$ cat src/rtl/fnd_scan_driver.sv
// Four-digit 7-segment scan driver: converts a 14-bit binary count to BCD with a
// sequential double-dabble engine and multiplexes the digits at P_SCAN_HZ.
module fnd_scan_driver #(
  parameter int         P_CLK_HZ  = 100_000_000,
  parameter int         P_SCAN_HZ = 1000,
  parameter logic [3:0] P_DP_MASK = 4'b1010
) (
  input  logic        i_clk,
  input  logic        i_reset,
  input  logic [13:0] i_fndcnt,
  output logic [3:0]  o_fnd_com,
  output logic [7:0]  o_fnd_seg,
  output logic [15:0] o_bcd,
  output logic        o_bcd_valid
);

  localparam int PRESC_TC = P_CLK_HZ / P_SCAN_HZ - 1;
  localparam int PRESC_W  = (PRESC_TC > 1) ? $clog2(PRESC_TC + 1) : 1;
  localparam logic [PRESC_W-1:0] PRESC_TC_V = PRESC_W'(PRESC_TC);

  typedef enum logic [1:0] {IDLE, SHIFT, LOAD} state_t;

  state_t       state_reg, state_next;
  logic [13:0]  r_last, r_last_next;
  logic [13:0]  shift_reg, shift_next;
  logic [15:0]  acc_reg, acc_next, acc_adj;
  logic [3:0]   bit_cnt_reg, bit_cnt_next;
  logic [15:0]  bcd_reg, bcd_next;
  logic         valid_reg, valid_next;

  logic [PRESC_W-1:0] presc_reg, presc_next;
  logic [1:0]   idx_reg, idx_next;
  logic         scan_tick;
  logic [3:0]   com_reg, com_next;
  logic [7:0]   seg_reg, seg_next;
  logic [3:0]   cur_nibble;

  // Add-3 correction on every BCD nibble that would overflow when doubled
  generate
    for (genvar gi = 0; gi < 4; gi++) begin : g_adj
      assign acc_adj[gi*4 +: 4] = (acc_reg[gi*4 +: 4] >= 4'd5) ?
                                  acc_reg[gi*4 +: 4] + 4'd3 : acc_reg[gi*4 +: 4];
    end
  endgenerate

  always_comb begin
    state_next   = state_reg;
    r_last_next  = r_last;
    shift_next   = shift_reg;
    acc_next     = acc_reg;
    bit_cnt_next = bit_cnt_reg;
    bcd_next     = bcd_reg;
    valid_next   = 1'b0;
    case (state_reg)
      IDLE: begin
        if (i_fndcnt != r_last) begin
          r_last_next  = i_fndcnt;
          shift_next   = (i_fndcnt > 14'd9999) ? 14'd9999 : i_fndcnt;
          acc_next     = 16'd0;
          bit_cnt_next = 4'd0;
          state_next   = SHIFT;
        end
      end
      SHIFT: begin
        acc_next     = {acc_adj[14:0], shift_reg[13]};
        shift_next   = {shift_reg[12:0], 1'b0};
        bit_cnt_next = bit_cnt_reg + 4'd1;
        if (bit_cnt_reg == 4'd13) state_next = LOAD;
      end
      LOAD: begin
        bcd_next   = acc_reg;
        valid_next = 1'b1;
        state_next = IDLE;
      end
      default: state_next = IDLE;
    endcase
  end

  assign scan_tick  = (presc_reg == PRESC_TC_V);
  assign presc_next = scan_tick ? '0 : presc_reg + 1'b1;
  assign idx_next   = idx_reg + {1'b0, scan_tick};
  assign cur_nibble = bcd_reg[idx_next*4 +: 4];

  // Select and segments are both built from idx_next so they switch together
  always_comb begin
    com_next = ~(4'b0001 << idx_next);
    seg_next = 8'hFF;
    case (cur_nibble)
      4'd0:    seg_next[6:0] = 7'h40;
      4'd1:    seg_next[6:0] = 7'h79;
      4'd2:    seg_next[6:0] = 7'h24;
      4'd3:    seg_next[6:0] = 7'h30;
      4'd4:    seg_next[6:0] = 7'h19;
      4'd5:    seg_next[6:0] = 7'h12;
      4'd6:    seg_next[6:0] = 7'h02;
      4'd7:    seg_next[6:0] = 7'h78;
      4'd8:    seg_next[6:0] = 7'h00;
      4'd9:    seg_next[6:0] = 7'h10;
      default: seg_next[6:0] = 7'h7F;
    endcase
    seg_next[7] = ~P_DP_MASK[idx_next];
  end

  always_ff @(posedge i_clk or negedge i_reset) begin
    if (!i_reset) begin
      state_reg   <= IDLE;
      r_last      <= '0;
      shift_reg   <= '0;
      acc_reg     <= '0;
      bit_cnt_reg <= '0;
      bcd_reg     <= '0;
      valid_reg   <= 1'b0;
      presc_reg   <= '0;
      idx_reg     <= '0;
      com_reg     <= 4'hF;
      seg_reg     <= 8'hFF;
    end else begin
      state_reg   <= state_next;
      r_last      <= r_last_next;
      shift_reg   <= shift_next;
      acc_reg     <= acc_next;
      bit_cnt_reg <= bit_cnt_next;
      bcd_reg     <= bcd_next;
      valid_reg   <= valid_next;
      presc_reg   <= presc_next;
      idx_reg     <= idx_next;
      com_reg     <= com_next;
      seg_reg     <= seg_next;
    end
  end

  assign o_fnd_com   = com_reg;
  assign o_fnd_seg   = seg_reg;
  assign o_bcd       = bcd_reg;
  assign o_bcd_valid = valid_reg;

endmodule
$ cat config.mk
export PLATFORM = ihp-sg13g2
export DESIGN_NAME = fnd_scan_driver
export DESIGN_NICKNAME = d
export VERILOG_FILES = /design/src/rtl/fnd_scan_driver.sv
export SDC_FILE = /design/constraint.sdc
export NUM_CORES = 1
export LEC_CHECK = 0
export BUFFER_PORTS_ARGS = -buffer_cell sg13g2_buf_1
export CAP_MARGIN = 25
export CELL_PAD_IN_SITES_DETAIL_PLACEMENT = 1
export CELL_PAD_IN_SITES_GLOBAL_PLACEMENT = 2
export CORE_MARGIN = 25
export CORE_UTILIZATION = 33
export DETAILED_ROUTE_END_ITERATION = 8
export GPL_ROUTABILITY_DRIVEN = 0
export PLACE_DENSITY = 0.68
export SYNTH_ARGS = -nofsm -noshare
export SYNTH_HDL_FRONTEND = slang
export SYNTH_SLANG_ARGS = --single-unit
$ cat constraint.sdc
create_clock -name i_clk -period 3.9 [get_ports i_clk]
set_input_delay 0.195 -clock i_clk [delete_from_list [all_inputs] [get_ports i_clk]]
set_output_delay 0.195 -clock i_clk [all_outputs]
set_load 0.005 [all_outputs]
# Yosys cells after proc, flatten, opt, wreduce, memory -nomap -nowiden
# Memory sizes are Yosys's and may differ from the RTL's. A register that Yosys moved wholly into a read port is not among the register bits.
# Index checks and enable logic that the tools add are counted.
[totals]
register_bits = 98
mem_bits_ro = 112
in_bits = 16
output_inout_bits = 29
mem_count = 1
[memory_table]
columns = ["memory", "depth", "width", "rd", "rd_clocked_by_memory_dff", "write_ports", "line", "rtl"]
rows = [
  ["(no name shown)", 16, 7, 1, 1, 0, "88", "case (cur_nibble)"],
]
[classes]
addsub = 7
magnitude_cmp = 6
n_eq_ne = 7
n_shift = 2
muxes = 18
bitwise = 2
n_reduce_logical = 6
[op_table]
columns = ["cell", "count"]
rows = [
  ["$pmux 16 s2", 1],
  ["$mux 14", 2],
  ["$pmux 14 s2", 1],
  ["$add 17x1->17 const B", 1],
  ["$eq 17x17->1 const B", 1],
  ["$mux 17", 1],
  ["$ge 4x3->1 const B", 4],
  ["$mux 16", 1],
  ["$mux 4", 4],
  ["$shiftx 16x5->4", 1],
  ["$gt 14x14->1 const B", 1],
  ["$ne 14x14->1", 1],
  ["$add 4x2->4 const B", 3],
  ["$pmux 4 s2", 1],
  ["$reduce_and 2->1", 3],
  ["$add 4x1->4 const B", 1],
  ["$eq 4x4->1 const B", 1],
  ["$mux 2", 2],
  ["$ne 2x2->1 const B", 2],
  ["$not 4->4", 1],
  ["$pmux 2 s2", 1],
  ["$shl 1x2->4 const A", 1],
  ["$add 3x2->3 const B", 1],
  ["$lt 2x3->1 const B", 1],
  ["other kinds (10)", 11],
]

# Depth between registers and ports, before layout
[depth]
word_depth = 5
ltp_mapped = 11

# Worst setup path before layout
# OpenSTA, ideal clock, no wires.
[synth_path]
path_kind = "flip-flop to flip-flop"
start = "reg presc_reg[0]"
end = "reg presc_reg[16]"
setup_time_ns = 0.120
arrival_time_ns = 1.413
slack_ns = 2.367
path_stages_with_launch = 10
synth_period_minus_slack_ns = 1.533
path_cell_list = "dfrbpq_1 and4_1 buf_8 nand4_1 nor3_2 and4_1 buf_8 nand4_1 xor2_1 nor2_2"
[synth_between]
elab_chain_cells = 2
[synth_rtl]
columns = ["element", "line", "rtl"]
rows = [
  ["from (decl)", "31", "logic [PRESC_W-1:0] presc_reg, presc_next;"],
  ["from (signal assigned)", "125", "presc_reg <= presc_next;"],
  ["$add 17x1->17 or $eq 17x17->1 (tied branches)", "80, 79", ""],
  ["$mux 17 (*)", "80", "assign presc_next = scan_tick ? '0 : presc_reg + 1'b1;"],
  ["net presc_next[16]", "31", ""],
]
# The timed path passes the listed nets; every way through them passes the cells marked *.
# A chain may end at the register's enable or synchronous reset.

# Worst setup path after layout
[layout_path]
start = "reg presc_reg[13]"
end = "reg seg_reg[3] (netlist: o_fnd_seg[3])"
[layout_between]
elab_chain_cells = 3
[layout_rtl]
columns = ["element", "line", "rtl"]
rows = [
  ["$eq 17x17->1", "79", "assign scan_tick = (presc_reg == PRESC_TC_V);"],
  ["$add 2x1->2", "81", "assign idx_next = idx_reg + {1'b0, scan_tick};"],
  ["$shiftx 16x5->4", "82", "assign cur_nibble = bcd_reg[idx_next*4 +: 4];"],
  ["to (decl)", "35", "logic [7:0] seg_reg, seg_next;"],
]
# No other way between the ends.

==> reports/qor.csv <==
metric,value,unit
io_pins,45,
ys_types,33,
power_leakage,1010,nW
fp.coreArea,25900,um^2
grt_max_degree,17,
vdd_drop_max,0.00324,V
htreeDepth,4,
finalCriticalPeriod,2100,ps
yosys.area_share.simple,15.7,%
synthTopCellsByCount,"dfrbpq_1, inv_1, mux2_1",
synth_compound_area_share,10.5,%
worst_setup_path_end_kind,flop,
slew_viol_final,0,
synthFlopType,dfrbpq_1,
root_buffer,buf_8,
synthCells,482,
num_rows,42,
seq_area_frac_synth,54.3,%
fin_worst_skew,5.86,ps
largest_reg_flops,17,
timing.rr.start,presc_reg[13],
cp_max_fo,8,
dpl.hpwl,12300,um
crit_top_cell,nand4_1,
reg2reg_to,o_fnd_seg[3],
gr-total-overflow,0,
drv_fanout,1,
antenna_left,0,
dp_slack,1830,ps
taps,0,
insertion_delay,300,ps
synth_xor_area_share,5.75,%
yosysMostFrequentCell,dfrbpq_1,
cts-buffers-inserted,17,
crit_end,o_fnd_seg[3],
cts_resized,0,
cts_hold_buf,0,
min_period_over_period,53.9,%
hold_depth,2,
p_per_area,366,nW/um^2
yosys_warnings,2,
tightest_slew,438,ps
fin_setup_tns,0,ps
rsz0062_at_grt,false,
synth_comb_area_leader,simple AND/OR/NAND/NOR gates,
ys_top_cells_by_area,"dfrbpq_1, mux2_1, o21ai_1, xor2_1, nor2_1",
path_cells,"nor4_1, nand4_1, nor2_1, buf_1, or3_1, nand4_1, nand4_1, and4_1",
dieArea,45700,um^2
post-route-util,38.4,%
worst-setup-path-type,reg -> reg,
fin_nets,563,
start_util,34.1,%
hold_violations,0,
cpMaxStageDelayCell,nand4_1,
num_vias,3517,
startpoint_type,flop,
maxClockFrequency,0.476,GHz
antenna_found_initial,0,
syn_area_per_cell,18.3,um^2
antennaDiodeCount,0,
netlist_area,8840,um^2
wl_per_cell,28.2,um
hold_path_class,in -> reg,
maxCapViolCount,0,
path_buf_inv,1,
first_pass_iters,4,
path_clk_slew,30,ps
vias_per_cell,6.29,
fin_ws,1800,ps
r2r_slack,1800,ps
die_w,214,um
crit_cells,8,
crit_family,simple AND/OR/NAND/NOR gates,
drive_above_1_share,3.94,%
synth_nets,498,
outcome,"finished, violations left",
slowest_delay,340,ps
synth_seq_cells,98,
rr_worst_depth,8,
synth_top_area_share,54.3,%
cts.sinks,98,
syn_to_final_growth,12.5,%
wirelength,15800,um
synthMuxAreaShare,7.80,%
gr-usage-all-layers,4.82,%
startpoint,presc_reg[13],
cp.arrival,2290,ps
violations,fanout limit,
crit_required,4080,ps
drt_iter0_markers,145,
die_y,214,um
cts_tree,built,
synth_largest_area_cell,dfrbpq_1,
clock_path_buffers,2,
io_buffers,44,
grt_pass1_wl,25100,um
cts_setup_buffers,0,
max-slew-margin-rel,82.5,%
drcViolationCount,0,
grt_pass1_vias,3833,
finalSetupViolCount,0,
[power by group]
group / internal, mW / total (mW) / switching, mW
combinational: 0.363 / 0.706 / 0.343
sequential: 1.81 / 1.99 / 0.180
clock: 0.625 / 0.935 / 0.309
total: 2.80 / 3.64 / 0.833
[routing by layer]
layer | up-vias | share of wire, % | track usage [%] | routed length, um
Metal4 | 0 | 0.17 | 0 | 27
Metal3 | 9 | 44 | 7.55 | 6880
Metal2 | 1627 | 56 | 12.2 | 8860
Metal1 | 1881 | - | - | -
Metal5 | - | 0 | 0 | 0
[cell families (layout without fill, tap and decap cells)]
| family | Yosys count | in the layout |
|---|---|---|
| simple gates | 149 | 149 |
| flops | 98 | 98 |
| compound gates | 88 | 88 |
| buf+inv | 74 | 151 |
| mux | 38 | 38 |
| xor+xnor | 35 | 35 |
[cells in the final DEF, fill, tap and decap left out, types with 7 or more instances in the layout]
cell type  count
nand2_1       29
nand3b_1       7
xnor2_1       14
nor2_1        34
or2_1          7
a221oi_1      11
buf_1         82
nand3_1       13
buf_16        16
inv_1         52
o21ai_1       36
dfrbpq_1      98
nand4_1        8
a21o_1        12
nor4_1        10
xor2_1        21
a21oi_1       16
mux2_1        38
a22oi_1       12
[worst reg2reg max path: stages, from the launching register on]
cell	delay, ps
dfrbpq_1	220
nor4_1	210
nand4_1	270
nor2_1	280
buf_1	200
or3_1	120
nand4_1	340
nand4_1	160
and4_1	180
[stage by stage]
step	cell area [um^2]	power, mW	instances	hold WS (ps)
2_1_floorplan	8840	2.48	482	259
3_3_place_gp	9120	2.71	528	270
3_5_place_dp	9120	2.73	528	279
4_1_cts	9940	3.68	559	100
5_1_grt	9940	3.83	559	106
6_report	9940	3.64	559	123
[area by class of cell]
class,count,area (um^2)
fill,1770,16000
sequential,98,4800
multi-input combinational,310,3510
clock buffer,17,749
timing repair buffer,82,595
inverter,38,207
clock inverter,14,76.2
[worst min-delay path by stage]
stage / slack (ps) / startpoint / end
3_5_place_dp: 280 / shift_reg[5] / shift_reg[5]
6_report: 120 / i_fndcnt[0] / r_last[0]
5_1_grt: 110 / i_fndcnt[0] / r_last[0]
3_3_place_gp: 270 / presc_reg[3] / presc_reg[3]
4_1_cts: 100 / i_fndcnt[0] / r_last[0]
2_1_floorplan: 260 / presc_reg[3] / presc_reg[3]
No activity file was read; power rests on OpenSTA's default activity.
